### src/rtl/pipelined_tree_multiplier_if.sv
`default_nettype none
// ----------------------------------------------------------------------------
// pipelined_tree_multiplier_if : operand/result handshake bundle (MULT_SIGNED_EN adds in_signed)
// Rev 1.0
// ----------------------------------------------------------------------------
interface pipelined_tree_multiplier_if #(
  parameter int WIDTH = 8,
  parameter int TAG_W = 4
);
  logic               in_valid;
  logic               in_ready;
  logic [WIDTH-1:0]   in_x;
  logic [WIDTH-1:0]   in_y;
  logic [TAG_W-1:0]   in_tag;
`ifdef MULT_SIGNED_EN
  logic               in_signed;
`endif
  logic               out_valid;
  logic               out_ready;
  logic [2*WIDTH-1:0] out_p;
  logic [TAG_W-1:0]   out_tag;
  logic               busy;

`ifdef MULT_SIGNED_EN
  modport master (
    output in_valid, in_x, in_y, in_tag, in_signed, out_ready,
    input  in_ready, out_valid, out_p, out_tag, busy
  );
  modport slave (
    input  in_valid, in_x, in_y, in_tag, in_signed, out_ready,
    output in_ready, out_valid, out_p, out_tag, busy
  );
`else
  modport master (
    output in_valid, in_x, in_y, in_tag, out_ready,
    input  in_ready, out_valid, out_p, out_tag, busy
  );
  modport slave (
    input  in_valid, in_x, in_y, in_tag, out_ready,
    output in_ready, out_valid, out_p, out_tag, busy
  );
`endif
endinterface
`default_nettype wire

### src/rtl/pipelined_tree_multiplier.sv
`default_nettype none
// ----------------------------------------------------------------------------
// pipelined_tree_multiplier : 3-stage Dadda-tree multiplier with valid/ready and tag
// Optional signed mode via MULT_SIGNED_EN.  Rev 1.0
// ----------------------------------------------------------------------------
module pipelined_tree_multiplier #(
  parameter int WIDTH = 8,
  parameter int TAG_W = 4
) (
  input wire logic                     clk,
  input wire logic                     rst,
  pipelined_tree_multiplier_if.slave   bus
);
  localparam int NC = 2 * WIDTH;
  localparam int MH = WIDTH;
  localparam int c_DADDA [8] = '{2, 3, 4, 6, 9, 13, 19, 28};

  typedef logic [NC-1:0][MH-1:0] cols_t;

  // Partial-product matrix reduced to two rows; signed mode uses modified
  // Baugh-Wooley (inverted edge terms plus constant ones at WIDTH and NC-1).
  function automatic logic [2*NC-1:0] f_dadda(
    input logic [WIDTH-1:0] x,
    input logic [WIDTH-1:0] y,
    input logic             sgn
  );
    cols_t m;
    cols_t nm;
    int    h  [NC];
    int    nh [NC];
    int    idx;
    logic  pp;
    logic  fa_a, fa_b, fa_c;
    m = '0;
    for (int c = 0; c < NC; c++) h[c] = 0;
    for (int i = 0; i < WIDTH; i++) begin
      for (int j = 0; j < WIDTH; j++) begin
        pp = x[i] & y[j];
        if (sgn && ((i == WIDTH-1) != (j == WIDTH-1))) pp = ~pp;
        m[i+j][h[i+j]] = pp;
        h[i+j] = h[i+j] + 1;
      end
    end
    m[WIDTH][h[WIDTH]] = sgn;
    h[WIDTH] = h[WIDTH] + 1;
    m[NC-1][h[NC-1]] = sgn;
    h[NC-1] = h[NC-1] + 1;
    for (int s = 7; s >= 0; s--) begin
      if (c_DADDA[s] < MH) begin
        nm = '0;
        for (int c = 0; c < NC; c++) nh[c] = 0;
        for (int c = 0; c < NC; c++) begin
          idx = 0;
          for (int k = 0; k < MH; k++) begin
            if (((h[c] - idx) + nh[c] > c_DADDA[s]) && ((h[c] - idx) >= 2)) begin
              fa_a = m[c][idx];
              fa_b = m[c][idx+1];
              if (((h[c] - idx) + nh[c] == c_DADDA[s] + 1) || ((h[c] - idx) == 2)) begin
                fa_c = 1'b0;
                idx  = idx + 2;
              end else begin
                fa_c = m[c][idx+2];
                idx  = idx + 3;
              end
              nm[c][nh[c]] = fa_a ^ fa_b ^ fa_c;
              nh[c] = nh[c] + 1;
              if (c + 1 < NC) begin
                nm[c+1][nh[c+1]] = (fa_a & fa_b) | (fa_c & (fa_a ^ fa_b));
                nh[c+1] = nh[c+1] + 1;
              end
            end
          end
          for (int k = 0; k < MH; k++) begin
            if (k >= idx && k < h[c]) begin
              nm[c][nh[c]] = m[c][k];
              nh[c] = nh[c] + 1;
            end
          end
        end
        m = nm;
        h = nh;
      end
    end
    for (int c = 0; c < NC; c++) begin
      f_dadda[c]      = m[c][0];
      f_dadda[NC + c] = m[c][1];
    end
  endfunction

  // Kogge-Stone prefix adder; carry out of the top bit is dropped.
  function automatic logic [NC-1:0] f_prefix_add(
    input logic [NC-1:0] a,
    input logic [NC-1:0] b
  );
    logic [NC-1:0] g, p, gn, pn, p0;
    g  = a & b;
    p  = a ^ b;
    p0 = p;
    for (int d = 1; d < NC; d = d * 2) begin
      gn = g;
      pn = p;
      for (int k = d; k < NC; k++) begin
        gn[k] = g[k] | (p[k] & g[k-d]);
        if (k >= 2 * d) pn[k] = p[k] & p[k-d];
      end
      g = gn;
      p = pn;
    end
    f_prefix_add = p0 ^ {g[NC-2:0], 1'b0};
  endfunction

  logic              w_adv0, w_adv1, w_adv2;
  logic              r_v0, r_v1, r_v2;
  logic [WIDTH-1:0]  r_x0, r_y0;
  logic [TAG_W-1:0]  r_tag0, r_tag1, r_tag2;
  logic [NC-1:0]     r_row_a, r_row_b, r_p;
  logic              w_sgn0;
  logic [2*NC-1:0]   w_rows;
  logic [NC-1:0]     w_sum;

`ifdef MULT_SIGNED_EN
  logic              r_sgn0;
  assign w_sgn0 = r_sgn0;
`else
  assign w_sgn0 = 1'b0;
`endif

  assign w_adv2 = !r_v2 || bus.out_ready;
  assign w_adv1 = !r_v1 || w_adv2;
  assign w_adv0 = !r_v0 || w_adv1;

  assign w_rows = f_dadda(r_x0, r_y0, w_sgn0);
  assign w_sum  = f_prefix_add(r_row_a, r_row_b);

  // Data registers only load behind a valid entry so out_p keeps the last result.
  always_ff @(posedge clk) begin
    if (rst) begin
      r_v0    <= 1'b0;
      r_v1    <= 1'b0;
      r_v2    <= 1'b0;
      r_x0    <= '0;
      r_y0    <= '0;
      r_tag0  <= '0;
      r_tag1  <= '0;
      r_tag2  <= '0;
      r_row_a <= '0;
      r_row_b <= '0;
      r_p     <= '0;
`ifdef MULT_SIGNED_EN
      r_sgn0  <= 1'b0;
`endif
    end else begin
      if (w_adv0) begin
        r_v0 <= bus.in_valid;
        if (bus.in_valid) begin
          r_x0   <= bus.in_x;
          r_y0   <= bus.in_y;
          r_tag0 <= bus.in_tag;
`ifdef MULT_SIGNED_EN
          r_sgn0 <= bus.in_signed;
`endif
        end
      end
      if (w_adv1) begin
        r_v1 <= r_v0;
        if (r_v0) begin
          r_row_a <= w_rows[NC-1:0];
          r_row_b <= w_rows[2*NC-1:NC];
          r_tag1  <= r_tag0;
        end
      end
      if (w_adv2) begin
        r_v2 <= r_v1;
        if (r_v1) begin
          r_p    <= w_sum;
          r_tag2 <= r_tag1;
        end
      end
    end
  end

  assign bus.in_ready  = w_adv0;
  assign bus.out_valid = r_v2;
  assign bus.out_p     = r_p;
  assign bus.out_tag   = r_tag2;
  assign bus.busy      = r_v0 | r_v1 | r_v2;

endmodule
`default_nettype wire

### src/flat_wrapper.sv
// flat-port wrapper written by rule: the top's interface ports become plain ports
module pipelined_tree_multiplier_flat 
#(
  parameter int WIDTH = 8,
  parameter int TAG_W = 4
)
  (clk, rst, bus_in_valid, bus_in_x, bus_in_y, bus_in_tag, bus_out_ready, bus_in_ready, bus_out_valid, bus_out_p, bus_out_tag, bus_busy);
  pipelined_tree_multiplier_if #(.WIDTH(WIDTH), .TAG_W(TAG_W)) bus_i ();
  input wire logic clk;
  input wire logic rst;
  input wire logic [$bits(bus_i.in_valid)-1:0] bus_in_valid;
  input wire logic [$bits(bus_i.in_x)-1:0] bus_in_x;
  input wire logic [$bits(bus_i.in_y)-1:0] bus_in_y;
  input wire logic [$bits(bus_i.in_tag)-1:0] bus_in_tag;
  input wire logic [$bits(bus_i.out_ready)-1:0] bus_out_ready;
  output wire logic [$bits(bus_i.in_ready)-1:0] bus_in_ready;
  output wire logic [$bits(bus_i.out_valid)-1:0] bus_out_valid;
  output wire logic [$bits(bus_i.out_p)-1:0] bus_out_p;
  output wire logic [$bits(bus_i.out_tag)-1:0] bus_out_tag;
  output wire logic [$bits(bus_i.busy)-1:0] bus_busy;
  assign bus_i.in_valid = bus_in_valid;
  assign bus_i.in_x = bus_in_x;
  assign bus_i.in_y = bus_in_y;
  assign bus_i.in_tag = bus_in_tag;
  assign bus_i.out_ready = bus_out_ready;
  assign bus_in_ready = bus_i.in_ready;
  assign bus_out_valid = bus_i.out_valid;
  assign bus_out_p = bus_i.out_p;
  assign bus_out_tag = bus_i.out_tag;
  assign bus_busy = bus_i.busy;
  pipelined_tree_multiplier #(.WIDTH(WIDTH), .TAG_W(TAG_W)) u_core (.clk(clk), .rst(rst), .bus(bus_i));
endmodule
### config.mk
export PLATFORM = ihp-sg13g2
export DESIGN_NAME = pipelined_tree_multiplier_flat
export DESIGN_NICKNAME = d
export VERILOG_FILES = /design/src/rtl/pipelined_tree_multiplier_if.sv /design/src/rtl/pipelined_tree_multiplier.sv /design/src/flat_wrapper.sv
export SDC_FILE = /design/constraint.sdc
export NUM_CORES = 1
export LEC_CHECK = 0
export BUFFER_PORTS_ARGS = -buffer_cell sg13g2_buf_2
export CAP_MARGIN = 20
export CORE_UTILIZATION = 45
export CTS_CLUSTER_DIAMETER = 60
export DETAILED_ROUTE_END_ITERATION = 7
export PLACE_DENSITY = 0.61
export SLEW_MARGIN = 20
export SYNTH_ARGS = -nofsm -noshare
export SYNTH_HDL_FRONTEND = slang
export SYNTH_SLANG_ARGS = --single-unit
### constraint.sdc
create_clock -name clk -period 2 [get_ports clk]
set_input_delay 0.1 -clock clk [delete_from_list [all_inputs] [get_ports clk]]
set_output_delay 0.1 -clock clk [all_outputs]
set_load 0.01 [all_outputs]
[After elaboration in Yosys (flattened, before gate mapping)]
Cells that the tools add are included.
Word-level totals
  output and inout bits: 23
  flip-flop bits (word level): 76
  logic and storage cells: 399
Operators by class
  bitwise logic cells: 379
  reductions and logical operators: 9
Operators by type and width (number)
  1-bit bitwise AND: 217
  1-bit bitwise OR: 82
  1-bit bitwise XOR: 77
  16-bit bitwise XOR: 1
  15-bit bitwise AND: 1
  15-bit bitwise XOR: 1
  2-bit AND reduction: 3
  1-bit logical NOT: 3
  1-bit logical OR: 3

[Longest topological paths before layout]
  depth after elaboration: 13
  gate-level depth with buffers: 12
  depth with buffers taken out: 9

[Least setup slack after synthesis]
Ideal clock, no wire load.
  path kind: reg-to-reg
  from: register u_core.r_row_b[3]
  to: register u_core.r_p[15], in the netlist u_core.bus.out_p[15]
  path buffers: 1
  stages on the path, launching flop included: 10
  path slack: 488 ps
  arrival: 1377 ps
  cell sequence: dfrbpq_1 -> buf_8 -> a22oi_1 -> o21ai_1 -> a22oi_1 -> or4_1 -> nand4_1 -> nand4_1 -> and4_1 -> nor4_2
Between the ends
  word-level cells in the longest chain between the ends: 9
  elaborated cells on any way between the ends: 13
  classes of those cells: bitwise: 13
Ends and longest elaborated chain
  start: declaration: line pipelined_tree_multiplier.sv:116  | logic [NC-1:0] r_row_a, r_row_b, r_p;
  start signal: assignment: line pipelined_tree_multiplier.sv:168  | r_row_b <= w_rows[2*NC-1:NC];
  15-bit bitwise AND: line pipelined_tree_multiplier.sv:96  | g = a & b;
  1-bit bitwise AND: line pipelined_tree_multiplier.sv:103  | gn[k] = g[k] | (p[k] & g[k-d]);
  1-bit bitwise OR: line pipelined_tree_multiplier.sv:103
  1-bit bitwise AND: line pipelined_tree_multiplier.sv:103
  1-bit bitwise OR: line pipelined_tree_multiplier.sv:103
  1-bit bitwise OR *: line pipelined_tree_multiplier.sv:103
  1-bit bitwise AND *: line pipelined_tree_multiplier.sv:103
  1-bit bitwise OR *: line pipelined_tree_multiplier.sv:103
  16-bit bitwise XOR *: line pipelined_tree_multiplier.sv:109  | f_prefix_add = p0 ^ {g[NC-2:0], 1'b0};
  end signal: assignment: line pipelined_tree_multiplier.sv:175  | r_p <= w_sum;
  end: declaration: line pipelined_tree_multiplier.sv:116
Every way passes the cells marked *; elsewhere a longest branch is shown, timed or not.
A chain may end at the register's enable or synchronous reset.

[Worst setup path in the final report]
Ends and elaborated chain as after synthesis.

==> results.txt <==
The pre-CTS worst setup slack came out at 0.243 ns. The type of element capturing the critical path is a flip-flop. The setup slack after layout came out at 0.236 ns. The final critical-path required period came out at 1.76 ns.

Of all cell types, the one taking the most synthesized area is sg13g2_dfrbpq_1. The number of hold violations in the final report is 0. The post-synthesis sequential area ratio came out at 0.364. The count of standard-cell rows came out at 39. The area used by multi-input combinational logic came out at 0.00588 mm².

The design received a total of 0 well taps at floorplan. The kind of start point of the critical path is a flip-flop. The initial core utilization is 0.461. The final-layout fill cell count came out at 1289. The maximum clock rate is 567 MHz. The portion of netlist area occupied by mux cells came out at 0.00178.

Clock latency on the worst-skew pair, taken at its later pin, is 0.31 ns. The number of buffers created by CTS is 17. The number of antenna violations at the first check in global routing came to 0.

The die outline width is 186 µm. The post-route DRC violation count came out at 0. The Yosys warning count is 1. The critical path data arrival time came out at 1.93 ns. The count of max-cap constraint violations is 0. Among all flip-flop cells after synthesis, the most frequent one is sg13g2_dfrbpq_1. Of the post-synthesis cell area, the dominant cell type holds 0.364. The simple-gate share of the synthesized area came out at 0.285. The average detailed-routed wire length per instance is 21.1 µm.

The worst hold path belongs to the class input pin to flip-flop. By count the netlist is led by 176 x sg13g2_nand2_1, 95 x sg13g2_a21oi_1, 76 x sg13g2_dfrbpq_1. After detailed placement, the design holds a cell count of 900. The total via count after detailed routing is 5402. The count of mapped cells out of synthesis came out at 777. CTS built an H-tree with a depth of 4.

The final net count is 966. The max-slew violation count is 0. In the post-synthesis netlist, the biggest area contributors are sg13g2_dfrbpq_1 36%, sg13g2_nand2_1 13%, sg13g2_xnor2_1 9.8%. The final clock period utilization by the worst path is 0.882. The average via count per standard cell came out at 5.72. The number of DRC markers after the initial detailed-route iteration is 317.

In the final timing run, aggregate negative setup slack is 0 ns. In this run the remaining antenna-violating nets after routing total 0. The slew at the pin with the worst max-slew slack came out at 0.421 ns. The HPWL after detailed placement came out at 15800 µm. The flow ran to the end, but the final reports show violations. The worst vdd rail ir drop came out at 4.74 mV. The post-synth design cell area is 0.0102 mm². The xor and xnor area share after synthesis came out at 0.124.

The number of detailed-route iterations in the first pass is 4. The mean post-synth cell area is 13.1 µm². The number of buffer cells added on primary ports came out at 46. The setup-violating endpoint count in the final report is 0.

The floorplan step defined a die boundary enclosing 0.0345 mm². The all-layer global routing usage is 0.0812. The required time of the worst setup path came out at 2.17 ns. The power per cell area is 347 mW/mm². The placeable core area is 0.0221 mm². The routed wire length came out at 19900 µm. Registers take 0.00372 mm². The fraction of layout cells with a size suffix above 1 is 0.0720. Setup repair after global routing left no endpoint under its margin. TritonCTS built the clock tree. The dominant combinational cell family by area after synthesis is simple AND/OR/NAND/NOR gates. The critical path is of the flip-flop to flip-flop type.

From synthesis to final layout, the design area changed by 20.3%. Measured against its own limit, the worst slew margin works out to 0.832. The maximum buffer depth of the clock tree is 2. Counting flops and latches in the post-synthesis netlist gives 76. The library cell with the highest instance count after synthesis is sg13g2_nand2_1.

The buffers inserted during post-CTS setup optimization came out at 0. The largest fanout on the critical path came out at 6. The number of gates given a new drive strength after cts is 0. The overall overflow remaining after global route came out at 0. For this design the static power due to leakage is 673 nW. In this run, distinct cell masters in the synthesized netlist total 30. The number of standard cells in the layout, taps in and fillers out is 944.

The clock-pin slew on the worst setup and hold paths is 0.03 ns. The maximum number of pins on one net before global-route repair is 17. At the end of routability-driven placement, the weighted congestion stood at 0.496.

The TritonCTS sink count came out at 76. The clock arrives with 0.0223 ns of skew. The via count of the first global-routing pass came out at 5366. The complex-gate fraction of the synthesized area was 0.165. The number of antenna diodes is 0.

The CTS root buffer is sg13g2_buf_8. From bottom edge to top edge, the die measures 186 µm. The number of top-level pins is 47. The final reports fail on max-fanout violations. The first global-routing pass estimated 32800 µm of wire. The max-fanout violation count came to 1.
-- power by group --
group,internal (mW),switching [mW]
clock,1.20,0.517
combinational,0.155,0.210
sequential,2.13,0.0474
total,3.49,0.775
-- placed cells by master, fill, tap and decap left out --
cell type,n
sg13g2_nor4_1,2
sg13g2_nand3b_1,5
sg13g2_or4_1,2
sg13g2_buf_8,1
sg13g2_nor2_1,63
sg13g2_nand4_1,13
sg13g2_or3_1,5
sg13g2_a21oi_1,95
sg13g2_nor3_1,19
sg13g2_a221oi_1,5
sg13g2_buf_1,64
sg13g2_and3_1,2
sg13g2_nand3_1,20
sg13g2_nor4_2,1
sg13g2_a22oi_1,15
sg13g2_nand2b_1,12
sg13g2_o21ai_1,55
sg13g2_nor2b_1,9
sg13g2_xor2_1,18
sg13g2_and2_1,9
sg13g2_a21o_1,7
sg13g2_and4_1,4
sg13g2_dlygate4sd3_1,23
sg13g2_mux2_1,1
sg13g2_buf_2,49
sg13g2_buf_4,1
sg13g2_tiehi,76
sg13g2_nand2_1,176
sg13g2_inv_1,17
sg13g2_xnor2_1,69
sg13g2_or2_1,14
sg13g2_buf_16,16
sg13g2_dfrbpq_1,76
-- routing by layer --
layer | track usage | vias to the layer above | routed length (µm)
Metal3 | 0.124 | 114 | 8490
Metal1 | - | 2907 | -
Metal4 | 0.00352 | 0 | 780
Metal5 | 0 | - | 0
Metal2 | 0.205 | 2381 | 10600
-- per-stage QoR --
stage | hold slack (ns) | total power [mW] | util | cell area (µm²)
floorplan | 0.203 | 2.43 | - | 10800
detailed placement | 0.278 | 2.53 | 0.503 | 11100
finish | 0.0439 | 4.26 | 0.555 | 12300
global route | 0.0178 | 4.42 | 0.555 | 12300
global placement | 0.273 | 2.52 | 0.503 | 11100
CTS | 0.0192 | 4.30 | 0.555 | 12300
-- worst max-delay path: stages (launching register included) --
cell and delay (ns):
sg13g2_dfrbpq_1 0.24, sg13g2_a22oi_1 0.10, sg13g2_o21ai_1 0.16, sg13g2_a22oi_1 0.19, sg13g2_or4_1 0.27, sg13g2_nand4_1 0.08, sg13g2_nand4_1 0.27, sg13g2_and4_1 0.18
sg13g2_nor4_2 0.13
-- cells by family (layout without fill, tap and decap cells) --
kind of cell           count (synthesis)  in the layout
AND/OR/NAND/NOR                      356            356
AO/OA/AOI/OAI                        177            177
XOR/XNOR                              87             87
buffers and inverters                 79            171
flip-flops                            76             76
other                                  1             76
multiplexers                           1              1
-- sequential cells by signal (all words and copies together), names as in the netlist, 4 cells and up --
signal / cells
u_core.r_row_b: 14
u_core.r_x0: 8
u_core.bus.out_tag: 4
u_core.r_tag0: 4
u_core.bus.out_p: 16
u_core.r_row_a: 15
u_core.r_tag1: 4
u_core.r_y0: 8
-- what timing repair did --
action	CTS	global route
setup endpoints to repair	0	0
hold endpoints to repair	23	0
hold buffers	23	0
-- path summary, 6_finish.rpt --
kind                         from                   end  slack, ns  depth (start not counted)
max             u_core.r_row_b[3]  u_core.bus.out_p[15]       0.24                          8
max reg2reg     u_core.r_row_b[3]  u_core.bus.out_p[15]       0.24                          8
min reg2reg  u_core.bus.out_p[14]  u_core.bus.out_p[14]       0.29                          2
min                 bus_out_ready  u_core.bus.out_valid       0.04                          3
-- layout make-up --
| type | instances | area share |
|---|---|---|
| Clock inverter | 4 | 0.00177 |
| Multi-Input combinational cell | 621 | 0.478 |
| Tie cell | 76 | 0.0449 |
| Inverter | 13 | 0.00576 |
| Sequential cell | 76 | 0.303 |
| Timing Repair Buffer | 137 | 0.106 |
| Clock buffer | 17 | 0.0610 |
Power figures use the tool's default switching activity.
